## src/rtl/iq_tx_deframer_pkg.sv

```systemverilog
// Shared constants for the TX I/Q word path: modem sync pattern, underrun fill word and
// deframer FSM encoding. lvds_tx and rx_framer reuse the same sync definitions.
package iq_tx_deframer_pkg;

   localparam logic [1:0]  I_SYNC        = 2'b10;
   localparam logic [1:0]  Q_SYNC        = 2'b01;
   localparam int unsigned I_SYNC_HI     = 31;
   localparam int unsigned I_SYNC_LO     = 30;
   localparam int unsigned Q_SYNC_HI     = 15;
   localparam int unsigned Q_SYNC_LO     = 14;
   localparam logic [31:0] ZERO_WORD_DEF = 32'h8000_4000;

   typedef enum logic [1:0] {
      ST_IDLE  = 2'b00,
      ST_PRIME = 2'b01,
      ST_RUN   = 2'b10,
      ST_DRAIN = 2'b11
   } state_e;

   function automatic logic sync_match(input logic [1:0] i_bits, input logic [1:0] q_bits);
      return (i_bits == I_SYNC) && (q_bits == Q_SYNC);
   endfunction

endpackage

```

## src/rtl/iq_tx_deframer_sync_check.sv

```systemverilog
// Combinational sync-pattern check for one 32-bit I/Q word; with CHECK_SYNC=0 every word is accepted.
module iq_sync_check
   import iq_tx_deframer_pkg::*;
#(
   parameter bit CHECK_SYNC = 1'b1
) (
   input  logic [31:0] word,
   output logic        sync_ok
);

   logic unused_bits_s;

   assign unused_bits_s = ^{word[29:16], word[13:0]};

   // Sync decision for the word captured from the FIFO this cycle.
   always_comb begin
      if (CHECK_SYNC) begin
         sync_ok = sync_match(word[I_SYNC_HI:I_SYNC_LO], word[Q_SYNC_HI:Q_SYNC_LO]);
      end else begin
         sync_ok = 1'b1;
      end
   end

endmodule

```

## src/rtl/iq_tx_deframer.sv

```systemverilog
// Read side of the TX async FIFO: pulls I/Q words, drops words with a broken sync pattern and
// hands good words to lvds_tx over valid/ready, filling underruns with a zero frame or a bubble.
module iq_tx_deframer
   import iq_tx_deframer_pkg::*;
#(
   parameter bit          CHECK_SYNC = 1'b1,
   parameter logic [31:0] ZERO_WORD  = ZERO_WORD_DEF,
   parameter int unsigned CNT_W      = 16
) (
   input  logic             i_sys_clk,
   input  logic             i_rst_b,
   input  logic             i_enable,
   input  logic             i_zero_on_underrun,
   input  logic             i_fifo_empty,
   input  logic [31:0]      i_fifo_data,
   output logic             o_fifo_pull,
   output logic [31:0]      o_tx_data,
   output logic             o_tx_valid,
   input  logic             i_tx_ready,
   output logic [CNT_W-1:0] o_sync_err_cnt,
   output logic [CNT_W-1:0] o_underrun_cnt,
   output logic             o_active
);

   state_e           state_r, state_s;
   logic             pull_r, pull_s;
   logic             pf_valid_r, pf_valid_s;
   logic [31:0]      pf_data_r, pf_data_s;
   logic             out_valid_r, out_valid_s;
   logic [31:0]      out_data_r, out_data_s;
   logic [CNT_W-1:0] sync_err_cnt_r, underrun_cnt_r;
   logic             sync_ok_s, in_good_s, in_bad_s, take_s, underrun_s;

   iq_sync_check #(
      .CHECK_SYNC (CHECK_SYNC)
   ) u_sync_check (
      .word    (i_fifo_data),
      .sync_ok (sync_ok_s)
   );

   assign in_good_s = pull_r & sync_ok_s;
   assign in_bad_s  = pull_r & ~sync_ok_s;
   assign take_s    = ~out_valid_r | i_tx_ready;

   // Output register and prefetch slot; a fresh good word bypasses the slot when the output can take it.
   always_comb begin
      out_valid_s = out_valid_r;
      out_data_s  = out_data_r;
      pf_valid_s  = pf_valid_r;
      pf_data_s   = pf_data_r;
      underrun_s  = 1'b0;
      if (take_s) begin
         if (pf_valid_r) begin
            out_valid_s = 1'b1;
            out_data_s  = pf_data_r;
            pf_valid_s  = in_good_s;
            if (in_good_s) begin
               pf_data_s = i_fifo_data;
            end else begin
               pf_data_s = pf_data_r;
            end
         end else if (in_good_s) begin
            out_valid_s = 1'b1;
            out_data_s  = i_fifo_data;
         end else if (state_r == ST_RUN) begin
            underrun_s = 1'b1;
            if (i_zero_on_underrun) begin
               out_valid_s = 1'b1;
               out_data_s  = ZERO_WORD;
            end else begin
               out_valid_s = 1'b0;
            end
         end else begin
            out_valid_s = 1'b0;
         end
      end else if (in_good_s) begin
         pf_valid_s = 1'b1;
         pf_data_s  = i_fifo_data;
      end else begin
         pf_valid_s = pf_valid_r;
      end
   end

   // A pull is issued only if the slot is guaranteed free when its data lands next cycle.
   always_comb begin
      if (((state_r == ST_PRIME) || (state_r == ST_RUN)) && i_enable && !i_fifo_empty && !pf_valid_s) begin
         pull_s = 1'b1;
      end else begin
         pull_s = 1'b0;
      end
   end

   // Next-state logic for the streaming FSM.
   always_comb begin
      state_s = state_r;
      case (state_r)
         ST_IDLE: begin
            if (i_enable) begin
               state_s = ST_PRIME;
            end else begin
               state_s = ST_IDLE;
            end
         end
         ST_PRIME: begin
            if (!i_enable) begin
               state_s = ST_DRAIN;
            end else if (out_valid_s) begin
               state_s = ST_RUN;
            end else begin
               state_s = ST_PRIME;
            end
         end
         ST_RUN: begin
            if (!i_enable) begin
               state_s = ST_DRAIN;
            end else begin
               state_s = ST_RUN;
            end
         end
         ST_DRAIN: begin
            if (!out_valid_s && !pf_valid_s) begin
               state_s = ST_IDLE;
            end else begin
               state_s = ST_DRAIN;
            end
         end
         default: begin
            state_s = ST_IDLE;
         end
      endcase
   end

   // State, pipeline registers and saturating status counters.
   always_ff @(posedge i_sys_clk or negedge i_rst_b) begin
      if (!i_rst_b) begin
         state_r        <= ST_IDLE;
         pull_r         <= 1'b0;
         pf_valid_r     <= 1'b0;
         pf_data_r      <= 32'h0000_0000;
         out_valid_r    <= 1'b0;
         out_data_r     <= 32'h0000_0000;
         sync_err_cnt_r <= {CNT_W{1'b0}};
         underrun_cnt_r <= {CNT_W{1'b0}};
      end else begin
         state_r     <= state_s;
         pull_r      <= pull_s;
         pf_valid_r  <= pf_valid_s;
         pf_data_r   <= pf_data_s;
         out_valid_r <= out_valid_s;
         out_data_r  <= out_data_s;
         if (in_bad_s && (sync_err_cnt_r != {CNT_W{1'b1}})) begin
            sync_err_cnt_r <= sync_err_cnt_r + CNT_W'(1);
         end else begin
            sync_err_cnt_r <= sync_err_cnt_r;
         end
         if (underrun_s && (underrun_cnt_r != {CNT_W{1'b1}})) begin
            underrun_cnt_r <= underrun_cnt_r + CNT_W'(1);
         end else begin
            underrun_cnt_r <= underrun_cnt_r;
         end
      end
   end

   assign o_fifo_pull    = pull_s;
   assign o_tx_data      = out_data_r;
   assign o_tx_valid     = out_valid_r;
   assign o_sync_err_cnt = sync_err_cnt_r;
   assign o_underrun_cnt = underrun_cnt_r;
   assign o_active       = (state_r != ST_IDLE);

endmodule

```

## config.mk

```make
export PLATFORM = asap7
export DESIGN_NAME = iq_tx_deframer
export DESIGN_NICKNAME = d
export VERILOG_FILES = /design/src/rtl/iq_tx_deframer_pkg.sv /design/src/rtl/iq_tx_deframer_sync_check.sv /design/src/rtl/iq_tx_deframer.sv
export SDC_FILE = /design/constraint.sdc
export NUM_CORES = 1
export LEC_CHECK = 0
export BUFFER_PORTS_ARGS = -buffer_cell BUFx2_ASAP7_75t_R
export CAP_MARGIN = 5
export CORE_UTILIZATION = 43
export CORNER = WC
export CTS_BUF_LIST = BUFx8_ASAP7_75t_R
export CTS_CLUSTER_DIAMETER = 5
export DETAILED_ROUTE_END_ITERATION = 6
export PLACE_DENSITY = 0.7
export SYNTH_ARGS = -nofsm -noshare
export SYNTH_HDL_FRONTEND = slang
export SYNTH_SLANG_ARGS = --single-unit
```

## constraint.sdc

```tcl
# times in ps, capacitances in fF
create_clock -name i_sys_clk -period 1410 [get_ports i_sys_clk]
set_input_delay 211.5 -clock i_sys_clk [delete_from_list [all_inputs] [get_ports i_sys_clk]]
set_output_delay 211.5 -clock i_sys_clk [all_outputs]
set_load 1 [all_outputs]
```

# == Word-level counts from Yosys, hierarchy flattened ==
# Cells that the tools add are included.
# word_totals
reg_bits,101
in_bits,38
word_cells,65
# op_classes
n_addsub,2
eq_ne,8
muxes,26
bitwise,5
n_reduce_logical,16
# ops
operator,count
$mux 32,7
$add 16x1->16 const B,2
$ne 16x16->1 const B,2
$mux 1,15
$pmux 2 s4,1
$logic_and 1x1->1,7
$eq 2x2->1 const B,3
$mux 2,3
$reduce_bool 3->1,2
$eq 2x1->1 const B,2
$logic_not 1->1,3
$reduce_and 3->1,1
$and 1x1->1,2
$logic_not 2->1,1
$ne 2x2->1 const B,1
$not 1->1,2
$reduce_bool 2->1,1
$logic_or 1x1->1,1
$or 1x1->1,1

# == Longest topological paths before layout ==
# Gate-level depths: netlist of the first run.
# logic_depth
depth_word,10
depth_mapped,7
mapped_depth_nobuf,5

# == Cells and area by module ==
# A second synthesis of the first run with hierarchy kept.
# unflattened
cells_unflattened,475
area_unflattened_um2,72.550
# modules_own_cells
mod,n_inst,cells_per_inst,area_each_um2,seq_area_each_um2
iq_tx_deframer,1,472,72.331,38.287
iq_sync_check,1,3,0.219,0.000

# == Worst setup path after synthesis of the first run ==
# OpenSTA, ideal clock, no wires.
# synth_timing
kind,input -> output
start,input i_fifo_data[31]
end,output o_fifo_pull
t_arrival_ps,398.7
required_time_ps,1198.5
path_slack_ps,799.8
cell_stages,4
path_buffers,0
cell_sequence,INVx1 > OR5x1 > MAJx2 > AND4x1
# synth_via
elab_chain_len,8
word_cells_on_any_way,9
classes_between,eq/ne (1); mux (4); bitwise (1); reduce/logical (3)
# synth_rtl
element,line,rtl
start: declaration,iq_tx_deframer.sv:15,"input logic [31:0] i_fifo_data,"
$eq 2x2->1 (*),iq_tx_deframer_pkg.sv:21,return (i_bits == I_SYNC) && (q_bits == Q_SYNC);
$logic_and 1x1->1 (*),iq_tx_deframer_pkg.sv:21,
$and 1x1->1 (*),iq_tx_deframer.sv:41,assign in_good_s = pull_r & sync_ok_s;
"$mux 1, on equally long branches","iq_tx_deframer.sv:76, iq_tx_deframer.sv:53",
$mux 1 (*),iq_tx_deframer.sv:52,if (take_s) begin
$logic_not 1->1 (*),iq_tx_deframer.sv:86,if (((state_r == ST_PRIME) || (state_r == ST_RUN)) && i_enable && !i_fifo_empty && !pf_valid_s) begin
$logic_and 1x1->1 (*),iq_tx_deframer.sv:86,
$mux 1 (*),iq_tx_deframer.sv:86,
end: declaration,iq_tx_deframer.sv:16,"output logic o_fifo_pull,"
# Mark *: on every way between the ends. The rest lies on a longest branch, timed or not.

# == Final worst setup path of the first run ==
# Ends and elaborated chain as after synthesis.

==> impl_metrics.yaml, run 1 <==
outcome:
  status: "finished, final reports clean"
routing:
  vias: 5048
  wl_um: 1390
  first_pass_iters: 4
  ant_nets: 0
  vias_per_cell: 6.40
  drtIter0Drc: 95
  drc: 0
  wire_per_inst_um: 1.76
global_route:
  grt_max_degree: 62
  grt_pass1_vias: 4793
  overflow: 0
  grt_pass1_wl_um: 2270
  grt_use_total_pct: 7.67
sta:
  hold_viol: 0
  skew_ps: 5.10
  period_needed_ps: 689
  fmax_ghz: 1.45
  tightest_slew_ps: 235
  rsz0062_at_grt: "false"
  slew_violations: 0
  relSlewSlack_pct: 26.5
  fin_crit_sh_pct: 48.9
  setup_viol: 0
  finalSetupTns_ps: 0
yosys:
  avgSynthCellArea_sq_um: 0.146
  ys_ff_latch: 101
  yosysWarnings: 1
  synth_top_area_share_pct: 52.6
  synth_top_area_cell: "DFFASRHQNx1"
  synth_cells: 500
  synth_seq_area_share_pct: 52.6
  synth_area_sq_um: 72.8
  synth_top_cells_by_area: "DFFASRHQNx1 (53%), NOR2x1 (8.1%), OR3x1 (6.0%), INVx1 (4.7%), OA21x2 (4.1%)"
  ys_types: 28
placement:
  io_buffers: 104
  dpl_cell_area_sq_um: 85.8
  place.gp.congestion: 0.551
  place_hpwl_um: 985
worst_setup_path:
  end_kind: "output port"
  cp.required_ps: 1199
  reg2reg_slack_ps: 827
  critPathArrivalTime_ps: 478
  reg2reg_depth: 4
  crit_type: "input port to output port"
  path_max_fanout: 5
  r2r-start: "pull_r$_DFF_PN0_"
  r2r-end: "o_tx_data[24]$_DFFE_PN0P_"
  critPathLaunchType: "input port"
clock_network:
  clockRootBuffer: "BUFx8"
  cts_resized: 0
  worstSkewPairLatency_ps: 79
  clockBufferDepth: 2
  ctsHoldBuffers: 0
  htree_num_levels: 3
  post-cts-setup-buffers: 0
  cts_num_sinks: 101
  cts_tree: "done"
  numCtsBuffers: 9
  clkSlewWorstSetupHoldPaths_ps: 26
pwr:
  p_int_w: 0.000164
  p_leak_nw: 835
  power_frac_clock_pct: 18.9
  p_switching_w: 0.0000739
  pwr-share-seq_pct: 45.4
  powerDensity_mw_per_mm2: 2710
  combPwrFrac_pct: 35.7
  netSwitchingFraction_pct: 30.9
  irDropWorstVdd_mv: 0.716
  fin_total_pwr_w: 0.000239
die:
  num_rows: 47
  start_util_pct: 44.2
  fp.dieW_um: 15.0
  die_area_sq_um: 225
  core_sq_um: 164
  die_h_um: 15.0
  io_pins: 105
final_layout:
  layout_commonest_cell: "BUFx2"
  mostFrequentLayoutCells: "BUFx2 (104), DFFASRHQNx1 (101), TIEHIx1 (101)"
  antenna_cells: 0
  final_cell_area_sq_um: 88.2
  fin_nets: 729
  multi_input_area_sq_um: 28.9
  drive_above_1_share_pct: 26.6
  final_util_pct: 53.6
  fillerInstances: 898
  area_delta_synth_final_pct: 21.2
  regArea_sq_um: 38.3
worst_hold_path:
  min_to: "pf_data_r[31]$_DFFE_PN0P_"
  hold-path-cell-count: 1
  hp-start: "pf_data_r[31]$_DFFE_PN0P_"
  hold_path.class: "flip-flop to flip-flop"
job:
  maxCapViolations: 0
[per-layer routing]
| layer | wire length, um | global-route usage (%) | vias to the layer above |
|---|---|---|---|
| M7 | 0 | 0 | - |
| M6 | 0 | 0 | 0 |
| M5 | 62 | 2.93 | 0 |
| M4 | 121 | 2.66 | 70 |
| M3 | 678 | 15.1 | 288 |
| M2 | 527 | 17.1 | 2800 |
| M1 | - | - | 1890 |
[synthesized netlist by cell type]
library cell	number
BUFx3	1
OR3x1	50
OR4x1	14
XNOR2x1	5
AO211x2	1
DFFASRHQNx1	101
AND3x1	31
BUFx2	27
OR5x1	7
AND4x1	2
OR2x2	5
XNOR2x2	16
OA21x2	29
XOR2x2	1
OAI21x1	9
AO32x1	1
NOR3x1	2
OA211x2	1
TIEHIx1	1
AND2x2	6
MAJx2	1
NAND3x1	1
NAND2x1	5
AOI21x1	6
AO21x1	30
INVx1	79
NOR2x1	67
AND5x1	1
[critical path, stage by stage]
cell,delay [ps]
BUFx2,24
INVx1,12
OR5x1,97
MAJx2,63
AND4x1,35
BUFx2,34
[state kept, by name, indices dropped and copies added, names as in the netlist]
signal          flops
pull_r              1
pf_data_r          32
state_r             2
pf_valid_r          1
o_underrun_cnt     16
o_tx_valid          1
o_tx_data          32
o_sync_err_cnt     16
[worst max path at each step]
stage,from,end,slack (ps),cells past startpoint
floorplan,i_fifo_data[31],o_fifo_pull,800,4
global placement,i_fifo_data[31],o_tx_data[26]$_DFFE_PN0P_,700,6
detailed placement,i_fifo_data[31],o_tx_data[28]$_DFFE_PN0P_,697,6
CTS,i_fifo_data[31],o_fifo_pull,720,6
global route,i_fifo_data[31],o_fifo_pull,714,6
finish,i_fifo_data[31],o_fifo_pull,721,6
[power groups by stage]
| stage | Combinational [W] | Clock [W] | Sequential, W |
|---|---|---|---|
| after global routing | 0.0000906 | 0.0000479 | 0.000110 |
| final | 0.0000853 | 0.0000451 | 0.000109 |
| after global placement | 0.0000849 | 0 | 0.000110 |
| after CTS | 0.0000862 | 0.0000458 | 0.000109 |
| after floorplan | 0.0000616 | 0 | 0.000107 |
| after detailed placement | 0.0000859 | 0 | 0.000110 |
[kinds of logic after synthesis]
logic type	Yosys count	share of synthesized area [%]
adders and majority gates	1	0.180
other	1	0.0601
DFF	101	52.6
buffers and inverters	107	7.57
AOI/OAI and AO/OA	77	10.7
and+or+nand+nor	191	23.9
xor gates and xnor gates	22	4.95
[cell type report]
cell class | count | area share, %
Clock buffer | 12 | 2.38
Clock inverter | 3 | 0.265
Inverter | 79 | 3.94
Multi-Input combinational cell | 291 | 32.8
Sequential cell | 101 | 43.4
Tap cell | 94 | 3.11
Tie cell | 101 | 5.01
Timing Repair Buffer | 108 | 9.05
[through the flow]
stage               hold slack [ps]  std cells  setup slack, ps
floorplan                      76.4        600              800
global placement               80.4        774              700
detailed placement             80.7        774              697
CTS                            80.4        789              720
global route                   81.2        789              714
finish                         79.1        789              721
(Power assumes the default switching activity.)
==> run 2: changes to the inputs <==
--- a/config.mk
+++ b/config.mk
@@ -12,7 +12,7 @@
 export CTS_BUF_LIST = BUFx8_ASAP7_75t_R
 export CTS_CLUSTER_DIAMETER = 5
 export DETAILED_ROUTE_END_ITERATION = 6
-export PLACE_DENSITY = 0.7
+export PLACE_DENSITY = 0.72
 export SYNTH_ARGS = -nofsm -noshare
 export SYNTH_HDL_FRONTEND = slang
 export SYNTH_SLANG_ARGS = --single-unit
==> constraint.sdc (replaced) <==
# times in ps, capacitances in fF
create_clock -name i_sys_clk -period 591 [get_ports i_sys_clk]
set_input_delay 88.65 -clock i_sys_clk [delete_from_list [all_inputs] [get_ports i_sys_clk]]
set_output_delay 88.65 -clock i_sys_clk [all_outputs]
set_load 1 [all_outputs]
==> run 2 against run 1 <==
Compared with the run above:
- worst hold slack got worse by 38 ps
- cell count increased by 0.76%
- clock-buffer cell count decreased by 3
- die area unchanged
- first-iteration DRC count increased by 65%
- wire length increased by 1.3%
- sequential share of layout area decreased by 0.086 points
- largest power group unchanged
==> impl_metrics.yaml, run 2 (same netlist as run 1, synthesis figures left out) <==
clock_network:
  clockRootBuffer: "BUFx8"
  worstSkewPairLatency_ps: 78
  cts_tree: "done"
  clockBufferDepth: 2
  clkSlewWorstSetupHoldPaths_ps: 28
  cts_num_sinks: 101
  htree_num_levels: 3
  post-cts-setup-buffers: 0
  numCtsBuffers: 9
  ctsHoldBuffers: 0
  cts_resized: 0
pwr:
  irDropWorstVdd_mv: 1.57
  powerDensity_mw_per_mm2: 6300
  p_leak_nw: 845
outcome:
  status: "finished, final reports clean"
worst_hold_path:
  hold_path.class: "input port to flip-flop"
die:
  io_pins: 105
  num_rows: 47
  start_util_pct: 44.2
  die_h_um: 15.0
  fp.dieW_um: 15.0
  core_sq_um: 164
  die_area_sq_um: 225
sta:
  slew_violations: 0
  period_needed_ps: 523
  hold_viol: 0
  fmax_ghz: 1.91
  timing.hold.ws_ps: 40.7
  finalSetupTns_ps: 0
  rsz0062_at_grt: "false"
  setup_viol: 0
  tightest_slew_ps: 241
  fin_crit_sh_pct: 88.5
  skew_ps: 5.04
  relSlewSlack_pct: 24.7
routing:
  wl_um: 1410
  drtIter0Drc: 157
  drc: 0
  vias_per_cell: 6.39
  first_pass_iters: 3
  ant_nets: 0
  wire_per_inst_um: 1.77
  vias: 5079
final_layout:
  mostFrequentLayoutCells: "BUFx2 (106), DFFASRHQNx1 (101), TIEHIx1 (101)"
  fin_nets: 734
  drive_above_1_share_pct: 27.0
  area_delta_synth_final_pct: 21.4
  antenna_cells: 0
  layout_commonest_cell: "BUFx2"
worst_setup_path:
  end_kind: "output port"
  critPathArrivalTime_ps: 435
  cp.required_ps: 502
  critPathLaunchType: "flip-flop"
  crit_type: "flip-flop to output port"
  path_max_fanout: 5
global_route:
  grt_use_total_pct: 7.80
  grt_max_degree: 64
  overflow: 0
  grt_pass1_vias: 4734
  grt_pass1_wl_um: 2300
placement:
  io_buffers: 104
  place.gp.congestion: 0.558
  place_hpwl_um: 1010
job:
  maxCapViolations: 0
-- run 2: final cells by class --
type / instances / area [sq um]
Clock inverter: 7 / 0.408
Sequential cell: 101 / 38.3
Tap cell: 94 / 2.74
Inverter: 79 / 3.47
Fill cell: 874 / 76.1
Tie cell: 101 / 4.42
Multi-Input combinational cell: 291 / 28.9
Timing Repair Buffer: 113 / 8.50
Clock buffer: 9 / 1.57
-- run 2: final timing paths --
check	from	slack (ps)	depth (start not counted)	endpoint
hold reg to reg	pf_data_r[14]$_DFFE_PN0P_	81	1	pf_data_r[14]$_DFFE_PN0P_
hold / removal	i_fifo_data[11]	41	2	pf_data_r[11]$_DFFE_PN0P_
setup / recovery	pull_r$_DFF_PN0_	68	4	o_fifo_pull
min in group asynchronous	i_rst_b	50	1	o_tx_data[11]$_DFFE_PN0P_
max in group asynchronous	i_rst_b	369	2	o_tx_data[2]$_DFFE_PN0P_
setup reg to reg	o_sync_err_cnt[0]$_DFFE_PN0P_	80	5	o_sync_err_cnt[13]$_DFFE_PN0P_
-- run 2: power breakdown --
part / total (W) / switching, W / internal [W]
clock: 0.0000952 / 0.0000520 / 0.0000432
sequential: 0.000258 / 0.0000350 / 0.000223
combinational: 0.000204 / 0.0000892 / 0.000114
total: 0.000557 / 0.000176 / 0.000380
-- run 2: critical path, stage by stage, from the launching register on --
cell and delay (ps):
DFFASRHQNx1 111, OR5x1 111, MAJx2 63, AND4x1 34, BUFx2 34
-- run 2: per-layer routing --
| metal | vias to the layer above | wire length [um] | track usage [%] |
|---|---|---|---|
| M7 | - | 0 | 0 |
| M4 | 64 | 134 | 2.24 |
| M3 | 330 | 681 | 15.3 |
| M1 | 1900 | - | - |
| M5 | 0 | 61 | 3.02 |
| M6 | 0 | 0 | 0 |
| M2 | 2785 | 530 | 17.9 |
-- run 2: stage by stage --
| step | setup slack (ps) | power, W | utilization (%) | cells | area, sq um |
|---|---|---|---|---|---|
| 2_1_floorplan | 99.9 | 0.000402 | - | 600 | 77.1 |
| 3_3_place_gp | 91.1 | 0.000463 | 52.5 | 779 | 86.4 |
| 3_5_place_dp | 81.4 | 0.000466 | 52.5 | 779 | 86.4 |
| 4_1_cts | 65.4 | 0.000561 | 53.7 | 795 | 88.3 |
| 5_1_grt | 51.9 | 0.000579 | 53.7 | 795 | 88.3 |
| 6_report | 67.8 | 0.000557 | 53.7 | 795 | 88.3 |
==> run 3: changes to the inputs <==
--- a/config.mk
+++ b/config.mk
@@ -5,6 +5,7 @@
 export SDC_FILE = /design/constraint.sdc
 export NUM_CORES = 1
 export LEC_CHECK = 0
+export ABC_AREA = 1
 export BUFFER_PORTS_ARGS = -buffer_cell BUFx2_ASAP7_75t_R
 export CAP_MARGIN = 5
 export CORE_UTILIZATION = 43
@@ -12,7 +13,7 @@
 export CTS_BUF_LIST = BUFx8_ASAP7_75t_R
 export CTS_CLUSTER_DIAMETER = 5
 export DETAILED_ROUTE_END_ITERATION = 6
-export PLACE_DENSITY = 0.72
+export PLACE_DENSITY = 0.71
 export SYNTH_ARGS = -nofsm -noshare
 export SYNTH_HDL_FRONTEND = slang
 export SYNTH_SLANG_ARGS = --single-unit
==> run 3 against run 2 <==
Compared with the run above:
- sequential power down 8%
- largest power group unchanged
- utilization down 1.7 points
- critical path depth grew 1
- clock power grew 11%
==> impl_metrics.yaml, run 3 <==
global_route:
  grt_max_degree: 64
  grt_pass1_vias: 5384
  m2_usage_pct: 16.9
  grt_use_total_pct: 7.78
  grt_pass1_wl_um: 2540
  overflow: 0
  grt_use_m4_pct: 2.57
  busiest_layer: "M2"
  grtUsagem3_pct: 15.9
worst_setup_path:
  slowest_stage: "DFFASRHQNx1"
  cp.required_ps: 502
  crit_chain: "AND2x2 > OR3x1 > AO21x1 > NOR2x1 > BUFx2"
  critPathLaunchType: "flip-flop"
  crit_type: "flip-flop to output port"
  reg2reg_depth: 8
  max_stage_delay_ps: 126
  path_max_fanout: 6
  critPathArrivalTime_ps: 396
  end_kind: "output port"
final_layout:
  fin_nets: 820
  area_delta_synth_final_pct: 19.1
  layout_commonest_cell: "BUFx2"
  fillerInstances: 996
  final_util_pct: 52.0
  drive_above_1_share_pct: 28.6
  multi_input_area_sq_um: 39.0
  antenna_cells: 0
  regArea_sq_um: 38.3
  mostFrequentLayoutCells: "BUFx2 (104), DFFASRHQNx1 (101), TIEHIx1 (101)"
yosys:
  yosysWarnings: 1
  ys_types: 27
  avgSynthCellArea_sq_um: 0.142
  synth_top_area_cell: "DFFASRHQNx1"
  synth_cells: 586
  synth_seq_area_share_pct: 45.9
  ys_ff_latch: 101
  synthTopCellsByCount: "DFFASRHQNx1 (101), NAND2x1 (95), NOR2x1 (77)"
  synth_top_area_share_pct: 45.9
  synth.most_common_cell: "DFFASRHQNx1"
  ys.flop_type: "DFFASRHQNx1"
  synth_area_sq_um: 83.5
  async_reset_ff_share_pct: 100
  synth_top_cells_by_area: "DFFASRHQNx1 (46%), NAND2x1 (10%), NOR2x1 (8.1%), OAI22x1 (4.9%), OA21x2 (3.7%)"
routing:
  drtIter0Drc: 147
  first_pass_iters: 3
  vias: 5505
  ant_nets: 0
  wl_um: 1540
  vias_per_cell: 6.19
  wire_per_inst_um: 1.73
  drc: 0
clock_network:
  cts_resized: 0
  ctsHoldBuffers: 0
  numCtsBuffers: 9
  cts_num_sinks: 101
  worstSkewPairLatency_ps: 80
  cts_tree: "done"
  clockBufferDepth: 2
  clockRootBuffer: "BUFx8"
  clkSlewWorstSetupHoldPaths_ps: 30
  post-cts-setup-buffers: 0
  htree_num_levels: 3
sta:
  fmax_ghz: 2.06
  worst_slack_ps: 107
  slew_violations: 0
  hold_viol: 0
  relSlewSlack_pct: 15.9
  fin_crit_sh_pct: 82.0
  rsz0062_at_grt: "false"
  tightest_slew_ps: 269
  period_needed_ps: 484
  skew_ps: 5.54
  setup_viol: 0
  finalSetupTns_ps: 0
job:
  maxCapViolations: 0
outcome:
  status: "finished, final reports clean"
die:
  fp.dieW_um: 15.9
  num_rows: 51
  die_h_um: 15.9
  io_pins: 105
  start_util_pct: 43.7
  die_area_sq_um: 254
  core_sq_um: 191
pwr:
  p_leak_nw: 1020
  irDropWorstVdd_mv: 2.11
  powerDensity_mw_per_mm2: 5700
worst_hold_path:
  hold-path-cell-count: 2
  hold_path.class: "input port to flip-flop"
placement:
  io_buffers: 104
  place_hpwl_um: 1110
  place.gp.congestion: 0.558
  post-place-ws_ps: 108
-- run 3: cell types whose count changed after synthesis, moves of 15 or more --
cell     previous run  this run
AND3x1             31         6
OAI22x1             0        28
OAI21x1             9        25
XNOR2x2            16         1
NAND2x1             5        95
OR3x1              50         3
-- run 3: final cells by class --
cell class	instances	area share [%]
Timing Repair Buffer	112	8.58
Tap cell	102	2.99
Inverter	82	3.80
Clock inverter	7	0.909
Clock buffer	9	1.58
Tie cell	101	4.44
Sequential cell	101	38.5
Multi-Input combinational cell	375	39.2
-- run 3: path summary, 6_finish.rpt --
kind / slack [ps] / from / endpoint
min in group asynchronous: 45 / i_rst_b / pf_data_r[26]$_DFFE_PN0P_
worst max register to register: 112 / state_r[0]$_DFF_PN0_ / o_underrun_cnt[6]$_DFFE_PN0P_
worst min register to register: 83 / o_tx_data[30]$_DFFE_PN0P_ / o_tx_data[30]$_DFFE_PN0P_
worst min-delay path: 38 / i_fifo_data[27] / pf_data_r[27]$_DFFE_PN0P_
worst max-delay path: 107 / state_r[1]$_DFF_PN0_ / o_fifo_pull
max in group asynchronous: 362 / i_rst_b / o_tx_data[8]$_DFFE_PN0P_
-- run 3: power by group --
group / internal, W / switching, W / total [W]
registers: 0.000200 / 0.0000372 / 0.000238
clock network: 0.0000465 / 0.0000599 / 0.000106
logic: 0.000113 / 0.000110 / 0.000223
-- run 3: logic make-up (layout without fill, tap and decap cells) --
| family | after synthesis | after routing | share of synthesized area, % |
|---|---|---|---|
| AOI/OAI and AO/OA | 132 | 132 | 17.7 |
| and+or+nand+nor | 227 | 227 | 25.9 |
| other | 1 | 101 | 0.0524 |
| DFF | 101 | 101 | 45.9 |
| buffers and inverters | 109 | 210 | 7.40 |
| xor gates and xnor gates | 16 | 16 | 3.07 |
-- run 3: per-stage QoR --
stage / cell area [sq um] / std cells / hold slack (ps) / total power (W)
after floorplan: 87.9 / 686 / 60.4 / 0.000409
after global placement: 97.0 / 873 / 80.7 / 0.000461
after detailed placement: 97.0 / 873 / 82.1 / 0.000465
after CTS: 99.5 / 889 / 35.8 / 0.000571
after global routing: 99.5 / 889 / 32.5 / 0.000591
final: 99.5 / 889 / 37.9 / 0.000567
-- run 3: worst max-delay path, delay by kind of cell (launching register included) --
| family | cells | cell delay [ps] |
|---|---|---|
| DFF | 1 | 126 |
| and+or+nand+nor | 3 | 120 |
| AOI/OAI and AO/OA | 1 | 36 |
| buffers and inverters | 1 | 34 |
-- run 3: per-layer routing --
layer  wire length [um]  up-vias  share of wire, %
M7                    0        -                 0
M4                  137       74               8.9
M3                  767      283                50
M6                    0        0                 0
M5                   66        0               4.3
M2                  570     3027                37
M1                    -     2121                 -
